**src/rtl/vga_timing_pkg.sv**
```systemverilog
// Shared VGA mode tables and timing helpers for the pipelined timing generator.
// A mode lists visible area, front porch, sync width and back porch for both axes.
package vga_timing_pkg;

  typedef struct packed {
    int h_visible;
    int h_front_porch;
    int h_sync_width;
    int h_back_porch;
    int v_visible;
    int v_front_porch;
    int v_sync_width;
    int v_back_porch;
  } vga_mode_t;

  localparam vga_mode_t VGA_640x480_60  = '{640, 16, 96, 48, 480, 10, 2, 33};
  localparam vga_mode_t SVGA_800x600_60 = '{800, 40, 128, 88, 600, 1, 4, 23};

  function automatic int timing_total(input int visible, input int front_porch,
                                      input int sync_width, input int back_porch);
    return visible + front_porch + sync_width + back_porch;
  endfunction

endpackage

```
**src/rtl/vga_delay_line.sv**
```systemverilog
// WIDTH x DEPTH shift register with synchronous reset to RESET_VALUE.
// q shows the value presented on d exactly DEPTH cycles earlier.
module vga_delay_line #(
  parameter int               WIDTH       = 1,
  parameter int               DEPTH       = 1,
  parameter logic [WIDTH-1:0] RESET_VALUE = '0
) (
  input  logic             clk_pixel,
  input  logic             reset,
  input  logic [WIDTH-1:0] d,
  output logic [WIDTH-1:0] q
);

  logic [WIDTH-1:0] stage [DEPTH];

  always_ff @(posedge clk_pixel) begin
    if (reset) begin
      for (int i = 0; i < DEPTH; i++) stage[i] <= RESET_VALUE;
    end else begin
      stage[0] <= d;
      for (int i = 1; i < DEPTH; i++) stage[i] <= stage[i-1];
    end
  end

  assign q = stage[DEPTH-1];

endmodule

```
**src/rtl/vga_timing_pipelined.sv**
```systemverilog
// Parametrised VGA timing generator that requests pixels PIXEL_LATENCY cycles ahead
// of the raster and realigns syncs/blanking with the returned RGB.
module vga_timing_pipelined
  import vga_timing_pkg::*;
#(
  parameter int   H_VISIBLE_AREA    = VGA_640x480_60.h_visible,
  parameter int   H_FRONT_PORCH     = VGA_640x480_60.h_front_porch,
  parameter int   H_SYNC_WIDTH      = VGA_640x480_60.h_sync_width,
  parameter int   H_BACK_PORCH      = VGA_640x480_60.h_back_porch,
  parameter int   V_VISIBLE_AREA    = VGA_640x480_60.v_visible,
  parameter int   V_FRONT_PORCH     = VGA_640x480_60.v_front_porch,
  parameter int   V_SYNC_WIDTH      = VGA_640x480_60.v_sync_width,
  parameter int   V_BACK_PORCH      = VGA_640x480_60.v_back_porch,
  parameter logic H_ACTIVE_POLARITY = 1'b0,
  parameter logic V_ACTIVE_POLARITY = 1'b0,
  parameter int   COLOR_BITS        = 4,
  parameter int   PIXEL_LATENCY     = 2,
  parameter int   FRAME_COUNT_BITS  = 16,
  localparam int  H_TOTAL = timing_total(H_VISIBLE_AREA, H_FRONT_PORCH, H_SYNC_WIDTH, H_BACK_PORCH),
  localparam int  V_TOTAL = timing_total(V_VISIBLE_AREA, V_FRONT_PORCH, V_SYNC_WIDTH, V_BACK_PORCH),
  localparam int  H_BITS  = $clog2(H_TOTAL),
  localparam int  V_BITS  = $clog2(V_TOTAL)
) (
  input  logic                        clk_pixel,
  input  logic                        in_reset,
  input  logic [COLOR_BITS-1:0]       in_vga_r,
  input  logic [COLOR_BITS-1:0]       in_vga_g,
  input  logic [COLOR_BITS-1:0]       in_vga_b,
  output logic                        out_req_valid,
  output logic [H_BITS-1:0]           out_req_x,
  output logic [V_BITS-1:0]           out_req_y,
  output logic                        out_line_start,
  output logic                        out_frame_start,
  output logic [FRAME_COUNT_BITS-1:0] out_frame_count,
  output logic [COLOR_BITS-1:0]       out_vga_r,
  output logic [COLOR_BITS-1:0]       out_vga_g,
  output logic [COLOR_BITS-1:0]       out_vga_b,
  output logic                        out_vga_horizontal_sync,
  output logic                        out_vga_vertical_sync,
  output logic                        out_visible_area
);

  localparam int HS_START = H_VISIBLE_AREA + H_FRONT_PORCH;
  localparam int HS_END   = HS_START + H_SYNC_WIDTH;
  localparam int VS_START = V_VISIBLE_AREA + V_FRONT_PORCH;
  localparam int VS_END   = VS_START + V_SYNC_WIDTH;

  if (PIXEL_LATENCY < 1) begin : g_bad_latency
    $error("vga_timing_pipelined: PIXEL_LATENCY must be at least 1");
  end
  if (H_FRONT_PORCH < 1 || H_SYNC_WIDTH < 1 || H_BACK_PORCH < 1 ||
      V_FRONT_PORCH < 1 || V_SYNC_WIDTH < 1 || V_BACK_PORCH < 1) begin : g_bad_porch
    $error("vga_timing_pipelined: porch and sync widths must be non-zero");
  end
  if (FRAME_COUNT_BITS < 1) begin : g_bad_frame_bits
    $error("vga_timing_pipelined: FRAME_COUNT_BITS must be at least 1");
  end

  logic [H_BITS-1:0]           x;
  logic [V_BITS-1:0]           y;
  logic [FRAME_COUNT_BITS-1:0] frame_count;
  logic                        x_wrap;
  logic                        y_wrap;

  assign x_wrap = (x == H_BITS'(H_TOTAL - 1));
  assign y_wrap = (y == V_BITS'(V_TOTAL - 1));

  always_ff @(posedge clk_pixel) begin
    if (in_reset) begin
      x           <= '0;
      y           <= '0;
      frame_count <= '0;
    end else begin
      x <= x_wrap ? '0 : x + H_BITS'(1);
      if (x_wrap) begin
        if (y_wrap) begin
          y           <= '0;
          frame_count <= frame_count + FRAME_COUNT_BITS'(1);
        end else begin
          y <= y + V_BITS'(1);
        end
      end
    end
  end

  // Request-stage decode; syncs are kept active-high internally until the output register.
  logic hs_raw;
  logic vs_raw;

  assign out_req_x       = x;
  assign out_req_y       = y;
  assign out_frame_count = frame_count;
  assign out_req_valid   = (x < H_BITS'(H_VISIBLE_AREA)) && (y < V_BITS'(V_VISIBLE_AREA));
  assign out_line_start  = (x == '0);
  assign out_frame_start = (x == '0) && (y == '0);
  assign hs_raw          = (x >= H_BITS'(HS_START)) && (x < H_BITS'(HS_END));
  assign vs_raw          = (y >= V_BITS'(VS_START)) && (y < V_BITS'(VS_END));

  logic [2:0] ctrl_tap;
  logic       tap_valid;
  logic       tap_hs;
  logic       tap_vs;

  vga_delay_line #(
    .WIDTH       (3),
    .DEPTH       (PIXEL_LATENCY),
    .RESET_VALUE (3'b000)
  ) u_ctrl_delay (
    .clk_pixel (clk_pixel),
    .reset     (in_reset),
    .d         ({out_req_valid, hs_raw, vs_raw}),
    .q         (ctrl_tap)
  );

  assign {tap_valid, tap_hs, tap_vs} = ctrl_tap;

  // The pixel source answer is only trusted at the latency tap and only when visible.
  always_ff @(posedge clk_pixel) begin
    if (in_reset) begin
      out_vga_r               <= '0;
      out_vga_g               <= '0;
      out_vga_b               <= '0;
      out_visible_area        <= 1'b0;
      out_vga_horizontal_sync <= ~H_ACTIVE_POLARITY;
      out_vga_vertical_sync   <= ~V_ACTIVE_POLARITY;
    end else begin
      out_vga_r               <= tap_valid ? in_vga_r : '0;
      out_vga_g               <= tap_valid ? in_vga_g : '0;
      out_vga_b               <= tap_valid ? in_vga_b : '0;
      out_visible_area        <= tap_valid;
      out_vga_horizontal_sync <= tap_hs ? H_ACTIVE_POLARITY : ~H_ACTIVE_POLARITY;
      out_vga_vertical_sync   <= tap_vs ? V_ACTIVE_POLARITY : ~V_ACTIVE_POLARITY;
    end
  end

endmodule

```
**config.mk**
```make
export PLATFORM = asap7
export DESIGN_NAME = vga_timing_pipelined
export DESIGN_NICKNAME = d
export VERILOG_FILES = /design/src/rtl/vga_timing_pkg.sv /design/src/rtl/vga_delay_line.sv /design/src/rtl/vga_timing_pipelined.sv
export SDC_FILE = /design/constraint.sdc
export NUM_CORES = 1
export LEC_CHECK = 0
export BUFFER_PORTS_ARGS = -buffer_cell BUFx2_ASAP7_75t_R
export CORE_ASPECT_RATIO = 0.75
export CORE_MARGIN = 1
export CORE_UTILIZATION = 49
export CORNER = TC
export DETAILED_ROUTE_END_ITERATION = 12
export PLACE_DENSITY = 0.78
export SETUP_SLACK_MARGIN = 20.0
export SLEW_MARGIN = 20
export SYNTH_ARGS = -nofsm -noshare
export SYNTH_HDL_FRONTEND = slang
export SYNTH_SLANG_ARGS = --single-unit
export TNS_END_PERCENT = 5
```
**constraint.sdc**
```tcl
# times in ps, capacitances in fF
create_clock -name clk_pixel -period 300 [get_ports clk_pixel]
set_clock_uncertainty 20 [all_clocks]
set_input_delay 30 -clock clk_pixel [delete_from_list [all_inputs] [get_ports clk_pixel]]
set_output_delay 30 -clock clk_pixel [all_outputs]
set_load 2 [all_outputs]
```
==> reports/qor.csv, run 1 <==
metric;value;unit
status;finished with violations;
violations;setup timing;
cts.sinks;57;
core_area;71.65;sq um
viasPerCell;5.877;
fin_nets;435;
worstMarginPinSlew;110.4;ps
p_per_area;10100;mW/mm^2
routed_wl;700;um
post-route-period-util;103.4;%
synth-seq-area-share;46.19;%
syn2layout_area_growth;39.99;%
dieArea;112.1;sq um
yosys_warnings;1;
wl_per_cell;1.458;um
final_cells;480;
p_seq_share;44.6;%
ys_ff_latch;57;
synth_largest_type_area_fraction;46.19;%
critical_path_class;reg2out;
grt_setup_unrepaired;yes;
hp-class;in2reg;
switching_power;105.3;uW
die_w;11.90;um
reg2reg_depth;5;
cp_max_fo;2;
syn_area_per_cell;0.1294;sq um
fmax;3.222;GHz
die_h;9.421;um
internal_power;403.2;uW
grt_pass1_wl;1151;um
setup.worst_path.end_class;output port;
max-cap-violations;0;
p_comb_share;6.0;%
finalWorstSetupSlack;-10.32;ps
ys_types;27;
cts_max_level;3;
drt-initial-drc-count;19;
root_buffer;BUFx2;
pwr-share-clk;49.4;%
final_hold_viol_count;0;
grt_pass1_vias;2685;
synth.net_count;292;
place_congestion;0.5464;
vdd_ir_drop_max;4.926;mV
placementRows;27;
cts_buffer_depth;2;
syn_inst;278;
clk_pin_slew;34;ps
grt.total_usage;8.162;%
start_util;50.22;%
layout_commonest_cell;BUFx2;
fin_crit;310.3;ps
placedCellCount;419;
num_vias;2821;
grt-ovfl-total;0;
insertion_delay;63;ps
first_pass_iters;3;
worstHoldPathCells;5;
worstPathArrival;260;ps
tritoncts;built;
relSlewSlack;65.49;%
sw_frac_of_total;20.71;%
required;250;ps
netlist_top_cells_area;DFFHQNx1 46%, INVx1 7.1%, AND2x2 6.6%;
mostFrequentLayoutCells;112 x BUFx2, 58 x INVx1, 57 x DFFHQNx1, 37 x BUFx3, 27 x AND2x2;
place.port_buffers;67;
fin_util;70.31;%
synth_area;35.98;sq um
numCtsBuffers;9;
hpwl;508.2;um
finalSetupViolations;2;
drive_above_1_share;50.23;%
diodes;0;
synth_top_area_cell;DFFHQNx1;
p_leak;0.05533;uW
cp-start-kind;flop;
drc;0;
io_pins;68;
drv_slew;0;
drtAntennaViolNets;0;
grt_max_degree;17;
## what timing repair did
action | in CTS | in global routing
setup buffers | 6 | 1
cloned | 0 | 0
pin swaps | 13 | 12
hold endpoints to repair | 20 | 0
setup endpoints to repair | 25 | 30
hold buffers | 38 | 0
resized for setup | 5 | 0
## kinds of logic after synthesis
kind of cell / synth area share (%)
and+or+nand+nor: 30.88
xor gates and xnor gates: 5.875
DFF: 46.19
AOI/OAI and AO/OA: 7.780
buffers and inverters: 9.279
## power by group through the flow
stage               logic (uW)  registers [uW]  clock network [uW]
floorplan                 13.0             238                   0
finish                    30.4             227                 251
global placement          22.9             237                   0
CTS                       30.3             227                 252
detailed placement        23.1             237                   0
global route              31.9             227                 260
## Yosys cell counts
cell       n
INVx1     58
DFFHQNx1  57
NOR2x1    10
AND2x4     1
AND5x1     6
XNOR2x2   10
NOR3x1     1
OA211x2    1
OR2x2      6
OA21x2     6
AOI21x1    7
AND3x1    21
OR5x1      2
OR3x1     13
OR4x1     11
AND4x1     6
OR4x2      2
XNOR2x1    2
AO21x1     5
AND3x4     2
OAI21x1    7
XOR2x2     1
NAND2x1    5
NAND3x1    2
BUFx2      7
BUFx6f     2
AND2x2    27
## per-stage QoR
stage	hold WS [ps]	setup WS (ps)	power [uW]	area (sq um)	setup TNS [ps]
2_1_floorplan	17.02	-4.225	250.6	35.98	-12.38
3_3_place_gp	28.85	8.342	259.8	44.18	0
3_5_place_dp	29.15	5.340	260.1	44.18	0
4_1_cts	9.760	-11.40	509.5	50.29	-21.51
5_1_grt	5.758	-21.39	518.7	50.37	-63.51
6_report	11.79	-10.32	508.6	50.37	-16.51
## critical path, cell delays in order (launching register included)
cell and delay, ps:
DFFHQNx1 63, AND3x1 33, BUFx3 21, AND5x2 40
AND2x2 20, BUFx3 18
## metal layers
layer,global-route usage (%),vias up,wire length (um)
M7,0,-,0
M6,0,0,0
M5,3.410,0,37
M4,3.772,52,69
M3,15.56,163,322
M2,17.30,1424,271
M1,-,1182,-
## flip-flops by register name (all words and copies together) (netlist names)
name / count
out_frame_count: 16
out_req_x: 10
out_req_y: 10
out_vga_b: 4
out_vga_g: 4
out_vga_horizontal_sync: 1
out_vga_r: 4
out_vga_vertical_sync: 1
out_visible_area: 1
u_ctrl_delay.stage: 6
## cell type report
| cell class | instances | area, sq um |
|---|---|---|
| tap | 54 | 1.575 |
| fill | 368 | 21.27 |
| sequential | 57 | 16.62 |
| multi-input combinational | 154 | 16.20 |
| inverter | 58 | 2.537 |
| clock buffer | 14 | 2.377 |
| clock inverter | 2 | 0.1750 |
| timing repair buffer | 141 | 10.89 |
## final timing paths
check	startpoint	to	slack, ps
worst max-delay path	out_req_y[4]	out_frame_start	-10
worst max register to register	out_req_x[0]	out_frame_count[13]	1
worst min register to register	u_ctrl_delay.stage[0][0]	u_ctrl_delay.stage[0][3]	22
worst min-delay path	in_vga_b[1]	out_vga_b[1]	12
Power figures use the tool's default switching activity.
==> run 2, diff against run 1 <==
--- a/config.mk
+++ b/config.mk
@@ -5,13 +5,14 @@
 export SDC_FILE = /design/constraint.sdc
 export NUM_CORES = 1
 export LEC_CHECK = 0
+export ABC_AREA = 1
 export BUFFER_PORTS_ARGS = -buffer_cell BUFx2_ASAP7_75t_R
 export CORE_ASPECT_RATIO = 0.75
 export CORE_MARGIN = 1
-export CORE_UTILIZATION = 49
+export CORE_UTILIZATION = 50
 export CORNER = TC
 export DETAILED_ROUTE_END_ITERATION = 12
-export PLACE_DENSITY = 0.78
+export PLACE_DENSITY = 0.77
 export SETUP_SLACK_MARGIN = 20.0
 export SLEW_MARGIN = 20
 export SYNTH_ARGS = -nofsm -noshare
==> run 2 against run 1 <==
Clock power down 33%. Maximum frequency up 3.0%. Synthesized area up 20%. Cell count up 16%. Clock-buffer cell count down 5. The flow still finishes with violations (setup timing). First-iteration DRC count up 84%. Register-to-register slack better by 3 ps. Via count up 15%. Final area up 14%.
==> reports/qor.csv, run 2 <==
metric;value;unit;change
status;finished with violations;;unchanged
violations;setup timing;;unchanged
synth-main-ff-cell;DFFHQNx1;;unchanged
layout_commonest_cell;BUFx2;;unchanged
placement.setup.worst_slack;13.69;ps;was 5.340 ps
drtAntennaViolNets;0;;unchanged
holdWs;12.38;ps;was 11.79 ps
clk_pin_slew;23;ps;was 34 ps
setup.worst_path.end_class;output port;;unchanged
ys_ff_latch;57;;unchanged
mostFrequentLayoutCells;103 x BUFx2, 62 x INVx1, 56 x DFFHQNx1, 46 x NOR2x1, 39 x NAND2x1;;was 112 x BUFx2, 58 x INVx1, 57 x DFFHQNx1, 37 x BUFx3, 27 x AND2x2
fin_crit;301.2;ps;was 310.3 ps
worstPathArrival;251;ps;was 260 ps
syn_area_per_cell;0.1215;sq um;was 0.1294 sq um
largest_register_ffs;16;;unchanged
numCtsBuffers;9;;unchanged
io_pins;68;;unchanged
synth-seq-area-share;38.44;%;was 46.19%
hp-class;in2reg;;unchanged
fmax;3.320;GHz;was 3.222 GHz
vdd_ir_drop_max;3.027;mV;was 4.926 mV
grt_setup_unrepaired;yes;;unchanged
synthArstFlopShare;0;%;unchanged
ff_latch_area;16.64;sq um;was 16.62 sq um
placedCellCount;493;;was 419
die_w;12.74;um;was 11.90 um
synthTopCellsByCount;63 x INVx1, 57 x DFFHQNx1, 53 x NOR2x1;;was 58 x INVx1, 57 x DFFHQNx1, 27 x AND2x2
yosys_warnings;1;;unchanged
viasPerCell;5.803;;was 5.877
place_congestion;0.5437;;was 0.5464
critPathMaxStageDelay;69;ps;was 63 ps
grt-ovfl-total;0;;unchanged
wl_per_cell;1.520;um;was 1.458 um
grt_max_degree;14;;was 17
worstMarginPinSlew;79.08;ps;was 110.4 ps
tritoncts;built;;unchanged
ys_types;27;;unchanged
cts.sinks;57;;unchanged
drc;0;;unchanged
cp-start-kind;flop;;unchanged
hpwl;620.9;um;was 508.2 um
synth_top_area_cell;DFFHQNx1;;unchanged
max-cap-violations;0;;unchanged
cts_max_level;3;;unchanged
nFillCells;446;;was 368
synth_largest_type_area_fraction;38.44;%;was 46.19%
drv_slew;0;;unchanged
fin_util;68.69;%;was 70.31%
p_per_area;7438;mW/mm^2;was 10100 mW/mm^2
first_pass_iters;2;;was 3
cts_buffer_depth;2;;unchanged
path_cells;INVx1 > AND3x1 > INVx1 > AND4x1 > BUFx3;;was AND3x1 > BUFx3 > AND5x2 > AND2x2 > BUFx3
num_vias;3238;;was 2821
crit_family;flip-flops;;was simple AND/OR/NAND/NOR gates
netlist_top_cells_area;DFFHQNx1 38%, NOR2x1 11%, NAND2x1 9.1%;;was DFFHQNx1 46%, INVx1 7.1%, AND2x2 6.6%
crit_top_cell;INVx1;;was BUFx3
place.port_buffers;67;;unchanged
required;250;ps;about the same
final_hold_viol_count;0;;unchanged
routed_wl;848;um;was 700 um
syn_inst;356;;was 278
insertion_delay;62;ps;was 63 ps
grt.total_usage;8.515;%;was 8.162%
fin_nets;509;;was 435
fin_tns_setup;-1.892;ps;was -16.51 ps
placementRows;29;;was 27
final_cells;558;;was 480
root_buffer;BUFx4;;was BUFx2
grt_pass1_wl;1411;um;was 1151 um
die_h;10.05;um;was 9.421 um
synth_area;43.24;sq um;was 35.98 sq um
synth_most_common_cell;INVx1;;unchanged
drive_above_1_share;44.40;%;was 50.23%
p_leak;0.05834;uW;was 0.05533 uW
cp_slowest_cell;DFFHQNx1;;unchanged
critPathBufInv;3;;was 2
drt-initial-drc-count;35;;was 19
start_util;51.65;%;was 50.22%
synth.net_count;370;;was 292
syn2layout_area_growth;32.97;%;was 39.99%
relSlewSlack;75.29;%;was 65.49%
diodes;0;;unchanged
core_area;83.72;sq um;was 71.65 sq um
cp_max_fo;3;;was 2
dieArea;128.1;sq um;was 112.1 sq um
finalWorstSetupSlack;-1.242;ps;was -10.32 ps
post-route-period-util;100.4;%;was 103.4%
finalSetupViolations;2;;unchanged
grt_pass1_vias;3222;;was 2685
critical_path_class;reg2out;;unchanged
multi_input_area;24.00;sq um;was 16.20 sq um
==> run 2: changes by cell type in the layout (fill, tap and decap cells not counted), sizes merged, moves of 5 or more <==
cell and delta:
OR4 -11, NAND2 +44, NAND3 +7, AOI21 +15, OR3 -11, XOR2 +8
INV +13, NOR2 +46, AND5 -5, BUF -10, XNOR2 -12
==> run 2: cells by family after synthesis <==
group	after synthesis	synth area share, %
AO/OA/AOI/OAI	46	11.70
XOR/XNOR	9	3.338
buffers and inverters	74	8.766
AND/OR/NAND/NOR	170	37.76
flip-flops	57	38.44
==> run 2: routing by layer <==
| metal | global-route usage, % | vias to the layer above | part of all wire, % | wire (um) |
|---|---|---|---|---|
| M3 | 16.43 | 148 | 47 | 398 |
| M5 | 2.680 | 0 | 3.7 | 31 |
| M1 | - | 1365 | - | - |
| M6 | 0 | 0 | 0 | 0 |
| M7 | 0 | - | 0 | 0 |
| M2 | 18.19 | 1689 | 40 | 341 |
| M4 | 4.272 | 36 | 9.1 | 77 |
==> run 2: path summary, 6_finish.rpt <==
kind                       startpoint                  endpoint  slack [ps]  cells past startpoint
max                      out_req_x[7]             out_req_valid          -1                      5
min                          in_reset     out_vga_vertical_sync          12                      4
max reg2reg              out_req_y[1]        out_frame_count[6]           4                      8
min reg2reg  u_ctrl_delay.stage[0][2]  u_ctrl_delay.stage[0][5]          27                      1
==> run 2: area by class of cell <==
cell class | instances | share of cell area [%]
multi-input combinational | 225 | 41.73
sequential | 57 | 28.93
timing repair buffer | 136 | 18.38
inverter | 66 | 5.248
tap | 58 | 2.941
clock buffer | 9 | 1.597
clock inverter | 7 | 1.166
==> run 2: worst reg2reg max path: stages, from the launching register on <==
cell	delay, ps
DFFHQNx1	65
NAND2x1	31
NOR2x2	19
BUFx3	21
NAND3x1	21
NOR2x2	35
BUFx6f	35
AO21x1	26
AND2x2	21
==> run 2: timing repair <==
item | 4_1_cts | 5_1_grt
endpoints found under the setup margin | 8 | 22
pin swaps | 10 | 9
hold buffers | 39 | 0
endpoints found under the hold margin | 20 | 0
gates resized for setup | 18 | 12
setup buffers | 10 | 0
==> run 2: report_power, final <==
part	leakage [uW]	total, uW	switching (uW)	internal [uW]
Clock	0.00189	169	102	67.1
Combinational	0.0439	31.0	14.4	16.6
Sequential	0.0126	228	1.78	226
==> run 2: stage by stage <==
step                      total power, uW  area [sq um]
after global routing                437.0         57.50
final                               427.7         57.50
after floorplan                     250.9         43.32
after CTS                           429.0         56.91
after detailed placement            259.4         50.83
after global placement              259.3         50.83
==> run 3, diff against run 2 <==
--- a/config.mk
+++ b/config.mk
@@ -12,7 +12,8 @@
 export CORE_UTILIZATION = 50
 export CORNER = TC
 export DETAILED_ROUTE_END_ITERATION = 12
-export PLACE_DENSITY = 0.77
+export HOLD_SLACK_MARGIN = 15.0
+export PLACE_DENSITY = 0.75
 export SETUP_SLACK_MARGIN = 20.0
 export SLEW_MARGIN = 20
 export SYNTH_ARGS = -nofsm -noshare
==> constraint.sdc (replaced) <==
# times in ps, capacitances in fF
create_clock -name clk_pixel -period 295 [get_ports clk_pixel]
set_clock_uncertainty 20 [all_clocks]
set_input_delay 29.5 -clock clk_pixel [delete_from_list [all_inputs] [get_ports clk_pixel]]
set_output_delay 29.5 -clock clk_pixel [all_outputs]
set_load 2 [all_outputs]
==> run 3 against run 2 <==
The flow still finishes with violations (setup timing). Sequential share of layout area down 0.50 points. Power rose by 14%. Die area is the same. Final area increased by 1.8%. Register-to-register slack improved by 5 ps. Non-clock buffer count increased by 8. Core utilization grew 1.2 points. Clock-buffer cell count is 4 higher. Largest cell class unchanged.
==> reports/qor.csv, run 3 (synthesis results as in run 2) <==
metric;value;unit;change
critical_path_class;reg2out;;unchanged
num_vias;3335;;was 3238
grt_pass1_vias;3296;;was 3222
finalWorstSetupSlack;-2.724;ps;was -1.242 ps
worstMarginPinSlew;79.66;ps;was 79.08 ps
fin_crit;297.7;ps;
cts.sinks;57;;unchanged
wl_per_cell;1.495;um;was 1.520 um
routed_wl;846;um;was 848 um
r2r-end;out_frame_count[6];;unchanged
die_h;10.05;um;unchanged
nFillCells;449;;was 446
worstPathArrival;248;ps;was 251 ps
root_buffer;BUFx4;;unchanged
diodes;0;;unchanged
die_w;12.74;um;unchanged
tritoncts;built;;unchanged
r2r-start;out_req_y[1];;unchanged
start_util;51.65;%;unchanged
relSlewSlack;75.11;%;was 75.29%
clk_pin_slew;22;ps;was 23 ps
reg2reg_depth;8;;unchanged
grt-ovfl-total;0;;unchanged
vdd_ir_drop_max;4.583;mV;was 3.027 mV
layout_commonest_cell;BUFx2;;unchanged
first_pass_iters;2;;unchanged
status;finished with violations;;unchanged
hold_path_startpoint;in_vga_g[0];;was in_reset
worstHoldPathCells;5;;was 4
final_hold_viol_count;0;;unchanged
io_pins;68;;unchanged
max-cap-violations;0;;unchanged
cts_buffer_depth;2;;unchanged
stdcell_area;58.52;sq um;was 57.50 sq um
core_area;83.72;sq um;unchanged
fin_tns_setup;-4.039;ps;was -1.892 ps
fin_total_pwr;488.0;uW;was 427.7 uW
largest_register_ffs;16;;unchanged
cp-start-kind;flop;;unchanged
multi_input_area;23.85;sq um;was 24.00 sq um
dieArea;128.1;sq um;unchanged
fmax;3.359;GHz;
mostFrequentLayoutCells;108 x BUFx2, 62 x INVx1, 56 x DFFHQNx1, 47 x NOR2x1, 38 x NAND2x1;;was 103 x BUFx2, 62 x INVx1, 56 x DFFHQNx1, 46 x NOR2x1, 39 x NAND2x1
cts_max_level;3;;unchanged
hpwl;613.6;um;was 620.9 um
drt-initial-drc-count;48;;was 35
cp_max_fo;2;;was 3
drc;0;;unchanged
grt_setup_unrepaired;yes;;unchanged
reg2reg_setup_slack;9;ps;was 4 ps
placed_cell_area;50.91;sq um;was 50.83 sq um
place_congestion;0.5394;;was 0.5437
placementRows;29;;unchanged
grt.total_usage;8.348;%;was 8.515%
fin_nets;517;;was 509
place.port_buffers;67;;unchanged
drv_slew;0;;unchanged
hold_end;out_vga_g[0];;was out_vga_vertical_sync
hp-class;in2reg;;unchanged
p_leak;0.06009;uW;was 0.05834 uW
required;246;ps;was 250 ps
p_per_area;8339;mW/mm^2;was 7438 mW/mm^2
violations;setup timing;;unchanged
ff_latch_area;16.64;sq um;unchanged
post-route-period-util;100.9;%;
syn2layout_area_growth;35.33;%;was 32.97%
grt_pass1_wl;1398;um;was 1411 um
drtAntennaViolNets;0;;unchanged
setup.worst_path.end_class;output port;;unchanged
finalSetupViolations;2;;unchanged
numCtsBuffers;9;;unchanged
viasPerCell;5.892;;was 5.803
grt_max_degree;16;;was 14
insertion_delay;62;ps;about the same
drive_above_1_share;45.28;%;was 44.40%
[run 3: worst max-delay path, cell delays in order, from the launching register on]
cell,delay (ps)
DFFHQNx1,59
BUFx3,22
NAND2x1,9
NOR2x1,15
NAND2x1,14
OR4x1,36
NOR2x1,13
BUFx3,20
[run 3: area by class of cell]
class                   instances  share of cell area, %
inverters                      66                  5.107
multi-input cells             225                  40.76
clock inverters                 3                 0.5232
repair buffers                144                  19.08
flip-flops and latches         57                  28.43
well taps                      58                  2.890
clock buffers                  13                  3.214
[run 3: per-stage QoR]
step / util [%] / hold WS, ps / setup WS [ps] / instances
after detailed placement: 60.82 / 30.05 / 13.31 / 494
final: 69.91 / 17.20 / -2.724 / 566
after global placement: 60.82 / 28.82 / 19.33 / 494
after floorplan: - / 16.52 / 3.744 / 356
after global routing: 69.91 / 15.52 / -13.07 / 566
after CTS: 68.90 / 15.89 / -1.820 / 562
[run 3: what timing repair did]
| action | 4_1_cts | 5_1_grt |
|---|---|---|
| setup endpoints to repair | 12 | 28 |
| resized for setup | 16 | 10 |
| hold buffers | 40 | 4 |
| setup buffers | 12 | 0 |
| endpoints found under the hold margin | 34 | 4 |
| gates cloned | 0 | 0 |
| pin swaps | 11 | 15 |
[run 3: power by group]
part           total, uW  switching, uW  internal (uW)
Clock                224           95.4            129
Combinational       32.1           14.8           17.3
Sequential           232           1.49            230
Total                488            112            376
[run 3: worst max-delay path by stage]
| stage | from | endpoint | slack (ps) | cells after the start |
|---|---|---|---|---|
| 2_1_floorplan | out_req_x[0] | out_frame_count[0] | 4 | 7 |
| 3_3_place_gp | out_req_x[9] | out_req_x[6] | 19 | 6 |
| 3_5_place_dp | out_req_y[0] | out_frame_count[13] | 13 | 9 |
| 4_1_cts | out_req_y[5] | out_frame_start | -2 | 7 |
| 5_1_grt | out_req_y[5] | out_frame_start | -13 | 7 |
| 6_report | out_req_y[5] | out_frame_start | -3 | 7 |
[run 3: layer usage]
| layer | wire [um] | global-route usage, % |
|---|---|---|
| M2 | 342 | 18.63 |
| M3 | 391 | 16.23 |
| M4 | 85 | 3.715 |
| M5 | 25 | 2.052 |
| M6 | 0 | 0 |
| M7 | 0 | 0 |
